This run uses the IHP SG13G2 PDK with a modified .lib file. The gates' delay, capacitance and power values were changed, so the results differ from those of the original IHP SG13G2. The other PDK files (.lef, .gds, wire RC) are unchanged.

==> config.mk <==
export PLATFORM = ihp-sg13g2
export DESIGN_NAME = sfx_output_mixer
export DESIGN_NICKNAME = d
export VERILOG_FILES = /design/src/rtl/sfx_output_mixer.sv
export SDC_FILE = /design/constraint.sdc
export NUM_CORES = 1
export LEC_CHECK = 0
export BUFFER_PORTS_ARGS = -buffer_cell sg13g2_buf_2
export CORE_MARGIN = 17
export CORE_UTILIZATION = 65
export CTS_BUF_LIST = sg13g2_buf_2 sg13g2_buf_4 sg13g2_buf_8
export DETAILED_ROUTE_END_ITERATION = 10
export GPL_TIMING_DRIVEN = 0
export LIB_FILES = /design/modified/sg13g2_stdcell_typ_1p20V_25C.lib
export MAX_ROUTING_LAYER = Metal4
export PLACE_DENSITY = 0.88
export RECOVER_POWER = 100
export SLEW_MARGIN = 0
export SYNTH_ARGS = -nofsm -noshare
export SYNTH_HDL_FRONTEND = slang
export SYNTH_SLANG_ARGS = --single-unit
export TNS_END_PERCENT = 100
==> constraint.sdc <==
create_clock -name clk -period 2.4 [get_ports clk]
set_input_delay 0.12 -clock clk [delete_from_list [all_inputs] [get_ports clk]]
set_output_delay 0.12 -clock clk [all_outputs]
set_load 0.005 [all_outputs]
==> src/rtl/sfx_output_mixer.sv <==
// Sound-effect output mixer: tracks which 1-bit tone sources are sounding,
// picks the highest-priority one, applies its PWM volume gate and the global
// mute, and drives the single speaker pin through an output register.
module sfx_output_mixer #(
    parameter int NUM_SRC     = 4,
    parameter int ACT_TIMEOUT = 65536,
    parameter int VOL_BITS    = 4,
    localparam int SEL_W      = (NUM_SRC > 1) ? $clog2(NUM_SRC) : 1
) (
    input  logic                         clk,
    input  logic                         reset,
    input  logic [NUM_SRC-1:0]           src_in,
    input  logic [NUM_SRC*VOL_BITS-1:0]  src_vol,
    input  logic                         mute,
    output logic                         audio_out,
    output logic                         any_active,
    output logic [SEL_W-1:0]             sel_src
);

    localparam int                CNT_W   = $clog2(ACT_TIMEOUT + 1);
    localparam logic [CNT_W-1:0]  TIMEOUT = CNT_W'(ACT_TIMEOUT);

    // Saturating activity counter: cleared by a toggle, counts up to TIMEOUT
    // and then holds so a long-silent source never wraps back to active.
    function automatic logic [CNT_W-1:0] act_cnt_next(
        input logic [CNT_W-1:0] cnt,
        input logic             toggled
    );
        if (toggled) begin
            return '0;
        end else if (cnt < TIMEOUT) begin
            return cnt + CNT_W'(1);
        end else begin
            return cnt;
        end
    endfunction

    logic [NUM_SRC-1:0]  src_q;
    logic [NUM_SRC-1:0]  prev_q;
    logic [CNT_W-1:0]    cnt_q [NUM_SRC];
    logic [CNT_W-1:0]    cnt_d [NUM_SRC];
    logic [NUM_SRC-1:0]  active;
    logic [VOL_BITS-1:0] pwm_q;
    logic [VOL_BITS-1:0] pwm_d;

    logic                any_act;
    logic [SEL_W-1:0]    sel;
    logic [VOL_BITS-1:0] vol_sel;
    logic                src_sel;
    logic                gate;

    logic                audio_q;
    logic                audio_d;
    logic                any_q;
    logic                any_d;
    logic [SEL_W-1:0]    sel_q;
    logic [SEL_W-1:0]    sel_d;

    // Per-source activity tracking from the registered input and its delayed copy.
    always_comb begin
        for (int i = 0; i < NUM_SRC; i++) begin
            cnt_d[i]  = act_cnt_next(cnt_q[i], src_q[i] ^ prev_q[i]);
            active[i] = (cnt_q[i] < TIMEOUT);
        end
    end

    // Fixed-priority pick: scanning high index to low lets the lowest active index win.
    always_comb begin
        sel     = '0;
        vol_sel = '0;
        src_sel = 1'b0;
        for (int i = NUM_SRC - 1; i >= 0; i--) begin
            if (active[i]) begin
                sel     = SEL_W'(i);
                vol_sel = src_vol[i*VOL_BITS +: VOL_BITS];
                src_sel = src_q[i];
            end
        end
    end

    // Volume gate and next output values; all-ones volume bypasses the PWM entirely.
    always_comb begin
        any_act = |active;
        pwm_d   = pwm_q + VOL_BITS'(1);
        gate    = (vol_sel == '1) | (pwm_q < vol_sel);
        audio_d = any_act & ~mute & src_sel & gate;
        any_d   = any_act;
        sel_d   = any_act ? sel : '0;
    end

    // Stage 1 input/activity state and stage 2 output register.
    always_ff @(posedge clk) begin
        if (reset) begin
            src_q   <= '0;
            prev_q  <= '0;
            pwm_q   <= '0;
            audio_q <= 1'b0;
            any_q   <= 1'b0;
            sel_q   <= '0;
            for (int i = 0; i < NUM_SRC; i++) begin
                cnt_q[i] <= TIMEOUT;
            end
        end else begin
            src_q   <= src_in;
            prev_q  <= src_q;
            pwm_q   <= pwm_d;
            audio_q <= audio_d;
            any_q   <= any_d;
            sel_q   <= sel_d;
            for (int i = 0; i < NUM_SRC; i++) begin
                cnt_q[i] <= cnt_d[i];
            end
        end
    end

    assign audio_out  = audio_q;
    assign any_active = any_q;
    assign sel_src    = sel_q;

endmodule
==> ihp-sg13g2_excerpts/config.mk <==
# From ihp-sg13g2/config.mk (excerpt)
# The design's config.mk overrides what is set with ?=.
export DONT_USE_CELLS += \
sg13g2_lgcp_1 \
sg13g2_sighold \
sg13g2_slgcp_1 \
sg13g2_dfrbp_2
export IO_PLACER_V ?= Metal2
export IO_PLACER_H ?= Metal3
export MIN_ROUTING_LAYER    ?= Metal2
export MAX_ROUTING_LAYER    ?= Metal5
==> ihp-sg13g2_excerpts/tech.lef <==
# From ihp-sg13g2/lef/sg13g2_tech.lef (excerpt)
LAYER Metal1
  TYPE ROUTING ;
  DIRECTION HORIZONTAL ;
  PITCH 0.42 ;
  WIDTH 0.16 ;
END Metal1
LAYER Metal2
  TYPE ROUTING ;
  DIRECTION VERTICAL ;
  PITCH 0.48 ;
  WIDTH 0.20 ;
END Metal2
LAYER Metal3
  TYPE ROUTING ;
  DIRECTION HORIZONTAL ;
  PITCH 0.42 ;
  WIDTH 0.20 ;
END Metal3
LAYER Metal4
  TYPE ROUTING ;
  DIRECTION VERTICAL ;
  PITCH 0.48 ;
  WIDTH 0.20 ;
END Metal4
LAYER Metal5
  TYPE ROUTING ;
  DIRECTION HORIZONTAL ;
  PITCH 0.42 ;
  WIDTH 0.20 ;
END Metal5
# From ihp-sg13g2/lef/sg13g2_stdcell.lef (excerpt)
SITE CoreSite
  CLASS CORE ;
  SIZE 0.48 BY 3.78 ;
END CoreSite
==> ihp-sg13g2_excerpts/setRC.tcl <==
# From ihp-sg13g2/setRC.tcl (excerpt)
# kohm/um and pF/um, for estimates until the routed wires are extracted.
set_layer_rc -layer Metal2 -resistance 2.53519E-03 -capacitance 1.69121E-04
set_layer_rc -layer Metal3 -resistance 1.54329E-03 -capacitance 1.82832E-04
set_layer_rc -layer Metal4 -resistance 6.31424E-04 -capacitance 1.66454E-04
set_layer_rc -layer Metal5 -resistance 6.84051E-04 -capacitance 8.57431E-05
set_wire_rc -signal -resistance 2.07259E-03 -capacitance 1.73072E-04
set_wire_rc -clock -resistance 2.48603E-03 -capacitance 1.44812E-04
==> ihp-sg13g2_excerpts/modified/cells.lib <==
/* Modified .lib (not the original IHP SG13G2 values) */
/* Excerpt of the modified library that the flow read. It holds, for a selection of cell families,
   the type with the most instances after synthesis (run 1). It also covers part of the worst setup
   path after synthesis (run 1). Delay tables are given for some arcs of that path, cut to the rows
   and columns near its slews and loads. Where several tables fit an arc's edges, the slowest sets
   its delay; tables that set no delay on this path are left out. Further tables are examples, with
   their first few index points only. Everything else is left out. */
/* /design/modified/sg13g2_stdcell_typ_1p20V_25C.lib (modified) */
library (sg13g2_stdcell_typ_1p20V_25C) {
  delay_model : table_lookup;
  capacitive_load_unit (1,pf);
  leakage_power_unit : "1pW";
  time_unit : "1ns";
  voltage_unit : "1V";
  input_threshold_pct_fall : 50;
  input_threshold_pct_rise : 50;
  nom_voltage : 1.2;
  output_threshold_pct_fall : 50;
  output_threshold_pct_rise : 50;
  slew_lower_threshold_pct_fall : 20;
  slew_lower_threshold_pct_rise : 20;
  slew_upper_threshold_pct_fall : 80;
  slew_upper_threshold_pct_rise : 80;
  power_lut_template (POWER_7x7ds1) {
    variable_1 : input_transition_time;
    variable_2 : total_output_net_capacitance;
  }
  lu_table_template (TIMING_DELAY_7x7ds1) {
    variable_1 : input_net_transition;
    variable_2 : total_output_net_capacitance;
  }
  power_lut_template (passive_POWER_7x1ds1) {
    variable_1 : input_transition_time;
  }
  cell (sg13g2_a22oi_1) {
    area : 10.8486;
    cell_leakage_power : 77.7644;
    pin (Y) {
      direction : "output";
      function : "!((A1*A2)+(B1*B2))";
      max_capacitance : 0.3;
      timing () {
        related_pin : "A1";
        timing_sense : negative_unate;
        timing_type : combinational;
        cell_rise (TIMING_DELAY_7x7ds1) {
          index_1 ("0.0186, 0.0966");
          index_2 ("0.001, 0.0234");
          values ( \
            "0.0584013, 0.200394", \
            "0.0885902, 0.236364" \
          );
        }
      }
    }
    pin (A1) {
      direction : "input";
      capacitance : 0.00363122;
    }
    pin (A2) {
      direction : "input";
      capacitance : 0.00362196;
    }
    pin (B1) {
      direction : "input";
      capacitance : 0.00355431;
    }
    pin (B2) {
      direction : "input";
      capacitance : 0.00352801;
    }
  }
  cell (sg13g2_and2_1) {
    area : 9.072;
    cell_leakage_power : 147.243;
    pin (X) {
      direction : "output";
      function : "(A*B)";
      max_capacitance : 0.3;
      timing () {
        related_pin : "A";
        timing_sense : positive_unate;
        timing_type : combinational;
        cell_rise (TIMING_DELAY_7x7ds1) {
          index_1 ("0.0186, 0.0966");
          index_2 ("0.001, 0.0234");
          values ( \
            "0.0596677, 0.121574", \
            "0.0886385, 0.151421" \
          );
        }
      }
    }
    pin (A) {
      direction : "input";
      capacitance : 0.00277139;
    }
    pin (B) {
      direction : "input";
      capacitance : 0.00276437;
    }
  }
  cell (sg13g2_buf_1) {
    area : 7.2576;
    cell_leakage_power : 61.7775;
    pin (X) {
      direction : "output";
      function : "A";
      max_capacitance : 0.3;
      timing () {
        related_pin : "A";
        timing_sense : positive_unate;
        timing_type : combinational;
        cell_rise (TIMING_DELAY_7x7ds1) {
          index_1 ("0.0186, 0.0966");
          index_2 ("0.001, 0.0234");
          values ( \
            "0.0452278, 0.104937", \
            "0.0755066, 0.135797" \
          );
        }
      }
    }
    pin (A) {
      direction : "input";
      capacitance : 0.00276134;
    }
  }
  cell (sg13g2_dfrbpq_1) {
    area : 48.9888;
    cell_leakage_power : 285.889;
    pin (Q) {
      direction : "output";
      function : "IQ";
      max_capacitance : 0.3;
      timing () {
        related_pin : "CLK";
        timing_sense : non_unate;
        timing_type : rising_edge;
        cell_rise (TIMING_DELAY_7x7ds1) {
          index_1 ("0.0186, 0.0966");
          index_2 ("0.001, 0.0234");
          values ( \
            "0.259478, 0.367783", \
            "0.321846, 0.431105" \
          );
        }
      }
    }
    pin (CLK) {
      direction : "input";
      capacitance : 0.00354519;
      internal_power () {
        rise_power (passive_POWER_7x1ds1) {
          index_1 ("0.0186, 0.0966, 0.174");
          values ( \
            "0.00806416, 0.00778216, 0.00780144" \
          );
        }
      }
    }
    pin (D) {
      direction : "input";
      capacitance : 0.00181711;
    }
    pin (RESET_B) {
      direction : "input";
      capacitance : 0.00651092;
    }
    ff (IQ,IQN) {
      clear : "RESET_B'";
      clocked_on : "CLK";
      next_state : "D";
    }
  }
  cell (sg13g2_inv_1) {
    area : 5.4432;
    cell_leakage_power : 55.4428;
    pin (Y) {
      direction : "output";
      function : "!(A)";
      max_capacitance : 0.3;
      timing () {
        related_pin : "A";
        timing_sense : negative_unate;
        timing_type : combinational;
        cell_rise (TIMING_DELAY_7x7ds1) {
          index_1 ("0.0186, 0.0966, 0.174");
          index_2 ("0.001, 0.0234");
          values ( \
            "0.0220042, 0.0908397", \
            "0.0426217, 0.136296", \
            "0.0529215, 0.172302" \
          );
        }
      }
    }
    pin (A) {
      direction : "input";
      capacitance : 0.00367034;
    }
  }
  cell (sg13g2_nand2_1) {
    area : 7.2576;
    cell_leakage_power : 50.3723;
    pin (Y) {
      direction : "output";
      function : "!(A*B)";
      max_capacitance : 0.3;
    }
    pin (A) {
      direction : "input";
      capacitance : 0.00392486;
    }
    pin (B) {
      direction : "input";
      capacitance : 0.00405024;
    }
  }
  cell (sg13g2_nand4_1) {
    area : 10.8864;
    pin (Y) {
      direction : "output";
      function : "!(A*B*C*D)";
      max_capacitance : 0.3;
      timing () {
        related_pin : "A";
        timing_sense : negative_unate;
        timing_type : combinational;
        cell_fall (TIMING_DELAY_7x7ds1) {
          index_1 ("0.0966, 0.174");
          index_2 ("0.001, 0.0234, 0.039");
          values ( \
            "0.0774539, 0.250636, 0.364992", \
            "0.0945838, 0.281553, 0.396629" \
          );
        }
      }
      timing () {
        related_pin : "D";
        timing_sense : negative_unate;
        timing_type : combinational;
        cell_fall (TIMING_DELAY_7x7ds1) {
          index_1 ("0.0966, 0.174");
          index_2 ("0.001, 0.0234");
          values ( \
            "0.101178, 0.269686", \
            "0.117645, 0.291495" \
          );
        }
      }
    }
    pin (A) {
      direction : "input";
      capacitance : 0.0039046;
    }
    pin (B) {
      direction : "input";
      capacitance : 0.00409406;
    }
    pin (C) {
      direction : "input";
      capacitance : 0.00411954;
    }
    pin (D) {
      direction : "input";
      capacitance : 0.0040791;
    }
  }
  cell (sg13g2_nor2_1) {
    area : 7.2576;
    cell_leakage_power : 48.9249;
    pin (Y) {
      direction : "output";
      function : "!(A+B)";
      max_capacitance : 0.3;
      timing () {
        related_pin : "B";
        timing_sense : negative_unate;
        timing_type : combinational;
        cell_rise (TIMING_DELAY_7x7ds1) {
          index_1 ("0.0186, 0.0966");
          index_2 ("0.001, 0.0234");
          values ( \
            "0.0375703, 0.177957", \
            "0.0618174, 0.215379" \
          );
        }
      }
      internal_power () {
        related_pin : "B";
        rise_power (POWER_7x7ds1) {
          index_1 ("0.0186, 0.0966");
          index_2 ("0.001, 0.0234");
          values ( \
            "0.00169615, 0.0020134", \
            "0.00163281, 0.00182107" \
          );
        }
      }
    }
    pin (A) {
      direction : "input";
      capacitance : 0.00425695;
    }
    pin (B) {
      direction : "input";
      capacitance : 0.00408668;
    }
  }
  cell (sg13g2_nor2b_2) {
    area : 12.7008;
    pin (Y) {
      direction : "output";
      function : "!(A+!B_N)";
      max_capacitance : 0.6;
      timing () {
        related_pin : "B_N";
        timing_sense : positive_unate;
        timing_type : combinational;
        cell_rise (TIMING_DELAY_7x7ds1) {
          index_1 ("0.0966, 0.174, 0.3294");
          index_2 ("0.001, 0.0468");
          values ( \
            "0.123579, 0.267255", \
            "0.15034, 0.294856", \
            "0.18963, 0.335841" \
          );
        }
      }
    }
    pin (A) {
      direction : "input";
      capacitance : 0.00794031;
    }
    pin (B_N) {
      direction : "input";
      capacitance : 0.00375266;
    }
  }
  cell (sg13g2_o21ai_1) {
    area : 9.072;
    cell_leakage_power : 122.841;
    pin (Y) {
      direction : "output";
      function : "!((A1+A2)*B1)";
      max_capacitance : 0.3;
      timing () {
        related_pin : "A1";
        timing_sense : negative_unate;
        timing_type : combinational;
        cell_rise (TIMING_DELAY_7x7ds1) {
          index_1 ("0.0186, 0.0966");
          index_2 ("0.001, 0.0234, 0.039");
          values ( \
            "0.0761993, 0.254935, 0.377322", \
            "0.108697, 0.291876, 0.414586" \
          );
        }
      }
    }
    pin (A1) {
      direction : "input";
      capacitance : 0.00306811;
    }
    pin (A2) {
      direction : "input";
      capacitance : 0.00303995;
    }
    pin (B1) {
      direction : "input";
      capacitance : 0.00292076;
    }
  }
  cell (sg13g2_tiehi) {
    area : 7.2576;
    cell_leakage_power : 50.5175;
    pin (L_HI) {
      direction : "output";
      function : "1";
    }
  }
  cell (sg13g2_xor2_1) {
    area : 14.5152;
    cell_leakage_power : 96.1048;
    pin (X) {
      direction : "output";
      function : "(A^B)";
      max_capacitance : 0.3;
      timing () {
        related_pin : "B";
        timing_sense : positive_unate;
        timing_type : combinational;
        when : "!A";
        cell_fall (TIMING_DELAY_7x7ds1) {
          index_1 ("0.0186, 0.0966, 0.174, 0.3294");
          index_2 ("0.001, 0.0234");
          values ( \
            "0.118208, 0.207139", \
            "0.16378, 0.25482", \
            "0.194812, 0.288143", \
            "0.238808, 0.336694" \
          );
        }
      }
      internal_power () {
        related_pin : "B";
        rise_power (POWER_7x7ds1) {
          index_1 ("0.0186, 0.0966, 0.174");
          index_2 ("0.001, 0.0234");
          values ( \
            "0.00564038, 0.00530803", \
            "0.00508723, 0.00504317", \
            "0.00496369, 0.0049805" \
          );
        }
      }
    }
    pin (A) {
      direction : "input";
      capacitance : 0.00695178;
    }
    pin (B) {
      direction : "input";
      capacitance : 0.00621409;
    }
  }
}
(results with the modified .lib)
Yosys cells after proc, flatten, opt, wreduce, memory -nomap -nowiden
Memories as Yosys holds them, arrays and structs flattened.
Cells that the tools add are included.

word-level totals
  memories = 1
  bits of input ports = 23
  output and inout port bits = 4
  memory bits (writable) = 68
  word-level logic and storage cells = 62
  register bits = 16

memory list
  name   words  width  rd ports  clocked after memory_dff  wr ports  line  RTL
  cnt_q  4      17     4         0                         4         40    logic [CNT_W-1:0] cnt_q [NUM_SRC];

cells by class
  add/sub/neg operators = 5
  mux-type cells = 26
  magnitude comparators = 5
  reduce and logical (&&, ||, !) cells = 3
  bitwise logic cells = 14
  equal/unequal tests = 1

operator list
  kind                   number
  $mux 17                12
  $add 17x1->17 const B  4
  $lt 17x17->1 const B   4
  $mux 4                 4
  $mux 1                 8
  $reduce_or 4->1        2
  $or 1x1->1             5
  $add 4x1->4 const B    1
  $eq 4x4->1 const B     1
  $lt 4x4->1             1
  $mux 2                 2
  $xor 1x1->1            4
  $and 1x1->1            3
  $reduce_or 3->1        1
  $not 1->1              2

Depth between registers and ports, before layout
Gate-level depths: netlist (run 1).
An unclocked memory read counts as a cell.

  depth in word-level cells = 9
  mapped depth = 7
  mapped depth without buffers = 6

Worst setup path after synthesis (run 1)
Ideal clock, no wire load.

  kind = register -> register
  start = mem cnt_q[1][4] in the netlist's numbering
  end = mem cnt_q[1][15] in the netlist's numbering
  path slack = 781 ps
  path buffers = 0
  required time = 2191 ps
  arrival = 1410 ps
  library setup time = 209 ps
  stages on the path, launching flop included = 7
  path through = dfrbpq_1 -> nand4_1 -> nor4_2 -> nor2b_2 -> nand4_1 -> xor2_1 -> nor2_1

RTL lines
  what                line
  start: declaration  40

The excerpt's cells in the synthesized netlist (run 1)
instances and area
  cell type                      number  total area (um2)
  dfrbpq_1                       84      4115.1
  nor2_1                         71      515.3
  xor2_1                         45      653.2
  nand2_1                        31      225.0
  nand4_1                        23      250.4
  inv_1                          15      81.6
  buf_1                          9       65.3
  o21ai_1                        8       72.6
  a22oi_1                        7       75.9
  and2_1                         5       45.4
  nor2b_2                        2       25.4
  tiehi                          1       7.3
  types not in the excerpt (14)  104     1155.8
  all cells                      405     7288.2

Slew, load and delay along the worst setup path after synthesis (run 1)
Ideal clock, no wire load.

launch
  kind = register -> register
  clock arrival at the launching flip-flop = 0.0000 ns

arcs
  cell type  pins    edge in and out  input slew (ns)  fanout  output load (pF)  cell delay (ns)  arrival at the output (ns)
  dfrbpq_1   CLK->Q  rise->rise       0.0000           5       0.0227            0.3492           0.3492
  nand4_1    A->Y    rise->fall       0.1666           2       0.0117            0.1817           0.5309
  nor4_2     D->Y    fall->rise       0.1662           5       0.0227            0.2529           0.7838
  nor2b_2    B_N->Y  rise->rise       0.2738           4       0.0188            0.2323           1.0162
  nand4_1    D->Y    rise->fall       0.1222           1       0.0061            0.1455           1.1617
  xor2_1     B->X    fall->fall       0.1157           1       0.0040            0.1837           1.3454
  nor2_1     B->Y    fall->rise       0.0888           1       0.0018            0.0649           1.4102

end of the path
  arrival = 1.4102 ns
  required time = 2.1911 ns
  path slack = 0.7809 ns

(results with the modified .lib)
==> results of run 1 <==
[synth_stat cells]
| master | instances |
|---|---|
| nand3b_1 | 3 |
| nand2b_1 | 6 |
| nor3_1 | 12 |
| a22oi_1 | 7 |
| buf_2 | 1 |
| a221oi_1 | 3 |
| and2_1 | 5 |
| tiehi | 1 |
| buf_1 | 9 |
| nor2b_2 | 2 |
| xor2_1 | 45 |
| nand3_1 | 23 |
| a21o_1 | 1 |
| inv_1 | 15 |
| xnor2_1 | 21 |
| dfrbpq_1 | 84 |
| a21oi_1 | 7 |
| o21ai_1 | 8 |
| nor2b_1 | 17 |
| and3_1 | 1 |
| nand4_1 | 23 |
| nor4_2 | 4 |
| nor4_1 | 4 |
| nor2_1 | 71 |
| and4_1 | 1 |
| nand2_1 | 31 |
[stage by stage]
step | hold slack, ns | util | instances
2_1_floorplan | 0.241 | - | 488
6_report | 0.0455 | 0.805 | 556
3_3_place_gp | 0.300 | 0.753 | 513
4_1_cts | 0.0275 | 0.808 | 556
5_1_grt | 0.0253 | 0.805 | 556
3_5_place_dp | 0.302 | 0.760 | 523
[layout make-up]
cell class,count,share of cell area
multi-input cells,295,0.344
flip-flops and latches,84,0.474
inverters,15,0.00941
clock inverters,12,0.00753
tie cells,84,0.0703
plain buffers,10,0.00836
repair buffers,39,0.0414
clock buffers,17,0.0452
[critical path: cells and delay by family (launching register included)]
| kind | cells | cell delay, ns |
|---|---|---|
| xor gates and xnor gates | 1 | 0.20 |
| DFF | 1 | 0.40 |
| and+or+nand+nor | 5 | 1.28 |
[metal layers]
layer / up-vias / part of all wire / track usage
Metal1: 1637 / - / -
Metal3: 54 / 0.42 / 0.131
Metal4: 0 / 0.024 / 0.000711
Metal2: 1288 / 0.55 / 0.212
Metal5: - / 0 / -
[state kept, by name (all words and copies together), names as in the netlist]
signal      cells
sel_src         2
any_active      1
audio_out       1
src_q           4
pwm_q           4
prev_q          4
cnt_q          68
[path summary, 6_finish.rpt]
check / from / endpoint
worst max-delay path: cnt_q[2][4]$_SDFFE_PP0N_ / cnt_q[2][15]$_SDFFE_PP0N_
worst min-delay path: reset / pwm_q[1]$_SDFF_PP0_
worst min register to register: cnt_q[0][14]$_SDFFE_PP0N_ / cnt_q[0][14]$_SDFFE_PP0N_
worst max register to register: cnt_q[2][4]$_SDFFE_PP0N_ / cnt_q[2][15]$_SDFFE_PP0N_
[cell families after synthesis]
group / Yosys count
AND/OR/NAND/NOR: 203
XOR/XNOR: 66
buffers and inverters: 25
AO/OA/AOI/OAI: 26
other: 1
flip-flops: 84
[report_power, final]
group | switching [W] | internal [W] | total [W]
clock | 0.000423 | 0.000601 | 0.00102
sequential | 0.0000160 | 0.00140 | 0.00142
combinational | 0.000110 | 0.0000563 | 0.000166
==> run metrics, run 1 <==
WHS Path Cells=2; status=finished with violations; cell row count=27; cts repair resizes=0; Placer Congestion=0.705; # H-tree levels=4; placed inst area=8190 sq um; Filler cells=approximately 420; drt pass-1 iters=4; worst hold-check path type=in2reg; Mapped Area=7290 sq um; RSZ-0062 raised after global routing=no; Routed Metal3 length=approximately 4600 um; ANT nets after route=0; Area contributors post-synth=dfrbpq_1 (56%), xor2_1 (9.0%), nor2_1 (7.1%), xnor2_1 (4.2%), nand4_1 (3.4%); first-pass GRT wire length=roughly 19000 um; CP Class=reg2reg; clock sinks=84; Crit path largest cell delay=between 0.4 and 0.5 ns; IO buf count=25; WL final=between 10000 and 15000 um; diode count=0; Finished Cell Area=8680 sq um; wire length on Metal2=roughly 5900 um; Compound-Gate Fraction of Synth Area=0.0368; Hold Buf Count CTS=4; CP max-delay cell=nor4_1; Pwr Total=roughly 0.0026 W; dpl ws=0.545 ns; r2r setup slk=roughly 0.31 ns; clk buf depth=2; Final Hold Viols=0; Metal4 wire len=~250 um; setup violators final=0; Worst path most repeated cell=nand4_1; failing checks=fanout limit; post-route setup slack=between 0.3 and 0.4 ns; Post-CTS Setup Inserts=0; area taken by flip-flops and latches=just over 4000 sq um; vias per inst=5.36; Ys Warns=1; Final HPWL DP=roughly 8200 um; multi-input logic area=slightly below 3000 sq um; top-area cell type share of the netlist area=0.565; xor/xnor cell area share of the yosys netlist=0.131; worst-margin pin slew=0.562 ns; min Tclk post-route=2.09 ns; most frequent cells in the layout=dfrbpq_1 (84), tiehi (84), nor2_1 (71); max cap viols=0; Static Leak=128 nW; max-fanout violation count=1; Wirelength per Cell=just under 20 um; DRC Markers=0; die area=between 15000 and 20000 sq um; Die X=between 100 and 150 um; # IOs=27; Final Max Slew Viols=0; pin count of the biggest net entering global routing=17; CTS tree=done; Netlist cell types=26; Die Y=~140 um; Relative slew margins=0.776; mean area per synthesized cell=between 15 and 20 sq um; mux contribution to synthesized area=0; fin nets=569; share of the yosys chip area belonging to registers=0.565; Root Driver=buf_4; Max IR drop VDD=approximately 3700 uV; crit path cell chain=nand4_1, nor4_1, nor2b_1, nand4_1, xor2_1, nor2_1; largest family of logic cells by synthesized area=simple AND/OR/NAND/NOR gates; Max Clock Skew=between 0.005 and 0.006 ns; Tap Count=0; WP data required=approximately 2.5 ns; CTS buffer count=17; gr ovfl total=0; post-synth top area cell=dfrbpq_1; Worst-Skew Late Latency=between 0.3 and 0.4 ns; initial antenna violation count=0; Fmax=479 MHz; Synth Instances=405; Core Area=about 11000 sq um; pwr dens=300 nW/um^2; CP arrival=about 2.2 ns; crit share post-route=0.869; CP Max Fanout=5; number of global-route vias before repair=3191; share of cells above drive strength 1=0.0737; Initial Utilization=0.676; Syn-to-layout area delta=19.0%; All-Layer GR Usage=0.116; 1st-iter DRT viols=roughly 120; #FFs+latches synth=84; crit path capture type=flop; Setup TNS=0 ns; Simple-Gate Fraction of Synth Area=0.245; Clock transition at path regs=about 0.03 ns; Via Count=approximately 3000; worst-case reg-to-reg path depth=6; CP Launch Type=flop
Note: power is estimated with default switching activity, not from simulation.
==> run 2: changes to the inputs <==
--- a/config.mk
+++ b/config.mk
@@ -8,11 +8,12 @@
 export BUFFER_PORTS_ARGS = -buffer_cell sg13g2_buf_2
 export CORE_MARGIN = 17
-export CORE_UTILIZATION = 65
+export CORE_UTILIZATION = 61
 export CTS_BUF_LIST = sg13g2_buf_2 sg13g2_buf_4 sg13g2_buf_8
+export CTS_CLUSTER_SIZE = 7
 export DETAILED_ROUTE_END_ITERATION = 10
 export GPL_TIMING_DRIVEN = 0
 export LIB_FILES = /design/modified/sg13g2_stdcell_typ_1p20V_25C.lib
 export MAX_ROUTING_LAYER = Metal4
-export PLACE_DENSITY = 0.88
+export PLACE_DENSITY = 0.83
 export RECOVER_POWER = 100
 export SLEW_MARGIN = 0
==> constraint.sdc (replaced) <==
create_clock -name clk -period 2.2 [get_ports clk]
set_input_delay 0.11 -clock clk [delete_from_list [all_inputs] [get_ports clk]]
set_output_delay 0.11 -clock clk [all_outputs]
set_load 0.02 [all_outputs]
(results with the modified .lib)
==> run metrics, run 2 (synthesis gave the netlist of run 1 again) <==
status=finished with violations; failing checks=fanout limit; Syn-to-layout area delta=19.2%; worst-case reg-to-reg path depth=6; fin nets=between 500 and 600; max cap viols=0; ANT nets after route=0; DRC Markers=0; cell row count=28; Via Count=approximately 3000; first-pass GRT wire length=around 18000 um; reg2reg end=cnt_q[3][12]$_SDFFE_PP0N_; vias per inst=roughly 5.3; max reg flops=roughly 70; hold_sp=reset; RSZ-0062 raised after global routing=no; hold endpoint=pwm_q[3]$_SDFF_PP0_; 1st-iter DRT viols=around 120; CP Max Fanout=4; max-fanout violation count=1; number of global-route vias before repair=slightly above 3000; cts repair resizes=0; Filler cells=a little over 500; CP max-delay cell=dfrbpq_1; fin cells=between 500 and 600; Wirelength per Cell=~19 um; WHS Path Cells=2; Fmax=524 MHz; setup violators final=0; Root Driver=buf_4; Max IR drop VDD=3320 uV; Final Max Slew Viols=0; Core Area=11500 sq um; min Tclk post-route=between 1.5 and 2 ns; Crit path largest cell delay=approximately 0.40 ns; Worst-Skew Late Latency=0.32 ns; Final Hold Viols=0; Pwr Total=between 0.002 and 0.003 W; r2r setup slk=0.29 ns; pwr dens=about 330 nW/um^2; initial antenna violation count=0; CP arrival=about 2.0 ns; Worst path most repeated cell=nand4_1; Tap Count=0; CP Launch Type=flop; Placer Congestion=between 0.6 and 0.7; Relative slew margins=0.854; Die X=about 140 um; worst hold-check path type=in2reg; worst-margin pin slew=0.366 ns; drt pass-1 iters=4; CTS tree=done; diode count=0; # H-tree levels=4; Max Clock Skew=0.00330 ns; crit path capture type=flop; multi-input logic area=roughly 3000 sq um; gr ovfl total=0; WL final=10300 um; Biggest register=cnt_q; Static Leak=approximately 160 nW; Final HPWL DP=7780 um; Die Y=roughly 140 um; Post-CTS Setup Inserts=0; # IOs=27; pin count of the biggest net entering global routing=17; clk buf depth=2; share of cells above drive strength 1=0.0755; Setup TNS=0 ns; crit share post-route=0.868; crit path cell chain=nand4_1, nor4_1, and3_1, nand4_1, xor2_1, nor2_1; Initial Utilization=0.632; fin util=0.753; All-Layer GR Usage=0.105; IO buf count=25; R2R Path Start=cnt_q[3][2]$_SDFFE_PP0N_; CP Class=reg2reg; Clock transition at path regs=about 0.030 ns; area taken by flip-flops and latches=4120 sq um; dpl cells=roughly 520; CTS buffer count=17; die area=~20000 sq um; most frequent cells in the layout=dfrbpq_1 (84), tiehi (84), nor2_1 (71); clock sinks=84; WP data required=roughly 2.3 ns
-- run 2: power breakdown --
part           total, W  switching (W)  internal (W)
logic          0.000182       0.000121     0.0000612
registers       0.00155      0.0000180       0.00153
clock network   0.00112       0.000461      0.000655
-- run 2: what timing repair did --
action,4_1_cts,5_1_grt
hold endpoints to repair,4,0
hold buffers,4,0
setup endpoints to repair,0,0
-- run 2: worst max-delay path, delay by kind of cell, from the launching register on --
family	cells	cell delay, ns
and+or+nand+nor	5	1.11
DFF	1	0.40
xor gates and xnor gates	1	0.20
-- run 2: area by class of cell --
cell class | instances | area share
tie | 84 | 0.0702
timing repair buffer | 39 | 0.0411
multi-input combinational | 295 | 0.345
inverter | 15 | 0.00940
buffer | 10 | 0.00835
sequential | 84 | 0.474
clock buffer | 17 | 0.0451
clock inverter | 12 | 0.00752
-- run 2: worst max path at each step --
stage                                   from                         to  slack (ns)  cells after the start
floorplan           cnt_q[1][4]$_SDFFE_PP0N_  cnt_q[1][15]$_SDFFE_PP0N_        0.58                      6
global placement    cnt_q[3][1]$_SDFFE_PP0N_  cnt_q[3][15]$_SDFFE_PP0N_        0.41                      6
detailed placement  cnt_q[3][1]$_SDFFE_PP0N_  cnt_q[3][15]$_SDFFE_PP0N_        0.34                      6
global route        cnt_q[3][1]$_SDFFE_PP0N_  cnt_q[3][12]$_SDFFE_PP0N_        0.10                      6
finish              cnt_q[3][2]$_SDFFE_PP0N_  cnt_q[3][12]$_SDFFE_PP0N_        0.29                      6
CTS                 cnt_q[3][1]$_SDFFE_PP0N_  cnt_q[3][15]$_SDFFE_PP0N_        0.30                      6
-- run 2: through the flow --
step | setup WS [ns] | instance area, sq um | hold WS (ns)
after floorplan | 0.581 | 7890 | 0.231
after global placement | 0.405 | 8120 | 0.290
after detailed placement | 0.336 | 8190 | 0.292
after CTS | 0.301 | 8710 | 0.0410
after global routing | 0.100 | 8690 | 0.0476
final | 0.290 | 8690 | 0.0527
-- run 2: layer usage --
| layer | vias to the layer above | wire (um) | track usage |
|---|---|---|---|
| Metal1 | 1630 | - | - |
| Metal2 | 1264 | 5550 | 0.196 |
| Metal3 | 78 | 4400 | 0.116 |
| Metal4 | 0 | 367 | 0 |
| Metal5 | - | 0 | - |
==> run 3: changes to the inputs <==
- PLACE_DENSITY: 0.83 -> 0.9
- SETUP_SLACK_MARGIN: default -> 0.3
(results with the modified .lib)
==> run metrics, run 3 (synthesis gave the netlist of run 1 again) <==
most frequent cells in the layout=tiehi (84), dfrbpq_1 (82), nor2_1 (71); Worst-Skew Late Latency=about 0.33 ns; Initial Utilization=0.632; Syn-to-layout area delta=20.3%; cell row count=28; multi-input logic area=about 3000 sq um; Root Driver=buf_4; DRC Markers=0; CTS buffer count=17; CP arrival=slightly above 2 ns; r2r setup slk=between 0.2 and 0.3 ns; 1st-iter DRT viols=around 180; initial antenna violation count=0; CP Max Fanout=4; min Tclk post-route=between 1.5 and 2 ns; setup violators final=0; Max Clock Skew=0.00679 ns; pwr dens=between 300 and 400 nW/um^2; gr ovfl total=0; Via Count=3049; Setup TNS=0 ns; hold_sp=reset; # H-tree levels=4; WL final=about 11000 um; failing checks=fanout limit; WP data required=around 2.3 ns; crit share post-route=0.885; Die X=approximately 140 um; die area=about 21000 sq um; CTS tree=done; worst-margin pin slew=roughly 0.43 ns; Final Hold Viols=0; Fmax=between 500 and 600 MHz; # IOs=27; IO buf count=25; first-pass GRT wire length=roughly 19000 um; number of global-route vias before repair=approximately 3100; clock sinks=84; reg2reg end=cnt_q[2][15]$_SDFFE_PP0N_; RSZ-0062 raised after global routing=yes; CP Class=reg2reg; hold endpoint=pwm_q[1]$_SDFF_PP0_; max cap viols=0; ANT nets after route=0; crit path capture type=flop; drt pass-1 iters=4; Tap Count=0; area taken by flip-flops and latches=between 4000 and 5000 sq um; pin count of the biggest net entering global routing=17; All-Layer GR Usage=0.114; worst hold-check path type=in2reg; Core Area=about 12000 sq um; Finished Cell Area=roughly 8800 sq um; Filler cells=486; share of cells above drive strength 1=0.0794; vias per inst=around 5.4; max-fanout violation count=1; Clock transition at path regs=~0.03 ns; Wirelength per Cell=20.2 um; Biggest register=cnt_q; CP Launch Type=flop; fin nets=580; Final HPWL DP=roughly 8600 um; Relative slew margins=0.830; commonest non-fill, non-tap cell in the layout=tiehi; placed inst area=roughly 8000 sq um; status=finished with violations; max reg flops=just under 70; clk buf depth=2; Die Y=between 100 and 150 um; worst-case reg-to-reg path depth=6; diode count=0; WHS Path Cells=2; Static Leak=approximately 160 nW; Max IR drop VDD=roughly 6400 uV; Placer Congestion=0.675; R2R Path Start=cnt_q[2][5]$_SDFFE_PP0N_; Final Max Slew Viols=0
==> run 3: changes by cell type in the layout (fill, tap and decap cells not counted), sizes merged <==
cell  before  now
buf       62   73
==> run 3: metrics by stage <==
step	utilization	hold WS [ns]	setup slack (ns)	cells	power, W
global placement	0.704	0.290	0.409	513	0.00172
CTS	0.756	0.0353	0.336	557	0.00287
floorplan	-	0.231	0.581	488	0.00168
finish	0.760	0.0447	0.252	567	0.00285
global route	0.760	0.0275	0.175	567	0.00297
detailed placement	0.710	0.293	0.319	523	0.00174
==> run 3: worst max-delay path by stage <==
stage                                endpoint                startpoint  cells past startpoint  slack, ns
floorplan           cnt_q[1][15]$_SDFFE_PP0N_  cnt_q[1][4]$_SDFFE_PP0N_                      6       0.58
global placement    cnt_q[3][15]$_SDFFE_PP0N_  cnt_q[3][1]$_SDFFE_PP0N_                      6       0.41
detailed placement  cnt_q[3][12]$_SDFFE_PP0N_  cnt_q[3][1]$_SDFFE_PP0N_                      6       0.32
CTS                 cnt_q[1][15]$_SDFFE_PP0N_  cnt_q[1][1]$_SDFFE_PP0N_                      6       0.34
global route        cnt_q[2][15]$_SDFFE_PP0N_  cnt_q[2][5]$_SDFFE_PP0N_                      6       0.18
finish              cnt_q[2][15]$_SDFFE_PP0N_  cnt_q[2][5]$_SDFFE_PP0N_                      6       0.25
==> run 3: repair_timing <==
| action | in CTS | in global routing |
|---|---|---|
| hold endpoints to repair | 4 | 0 |
| hold buffers | 4 | 0 |
| setup buffers | 1 | 10 |
| resized for setup | 0 | 4 |
| setup endpoints to repair | 1 | 11 |
| pin swaps | 1 | 4 |
==> run 3: power breakdown <==
part | internal, W | switching, W
registers | 0.00153 | 0.0000168
clock network | 0.000656 | 0.000465
logic | 0.0000616 | 0.000125
==> run 3: per-layer routing <==
metal	wire length, um	vias up	GRT usage
Metal5	0	-	-
Metal4	346	0	0
Metal1	-	1656	-
Metal3	4550	53	0.115
Metal2	6540	1340	0.226
==> run 3: layout make-up <==
| cell class | count | share of cell area |
|---|---|---|
| Tie cell | 84 | 0.0695 |
| Inverter | 15 | 0.00931 |
| Clock inverter | 12 | 0.00745 |
| Clock buffer | 17 | 0.0447 |
| Multi-Input combinational cell | 295 | 0.341 |
| Buffer | 10 | 0.00849 |
| Timing Repair Buffer | 50 | 0.0499 |
| Sequential cell | 84 | 0.470 |
==> run 3: critical path, cell delays in order, from the launching register on <==
cell and delay (ns):
dfrbpq_1 0.39, nand4_1 0.19, nor4_1 0.41, nor2b_2 0.29, nand4_1 0.17, xor2_1 0.21
nor2_1 0.08
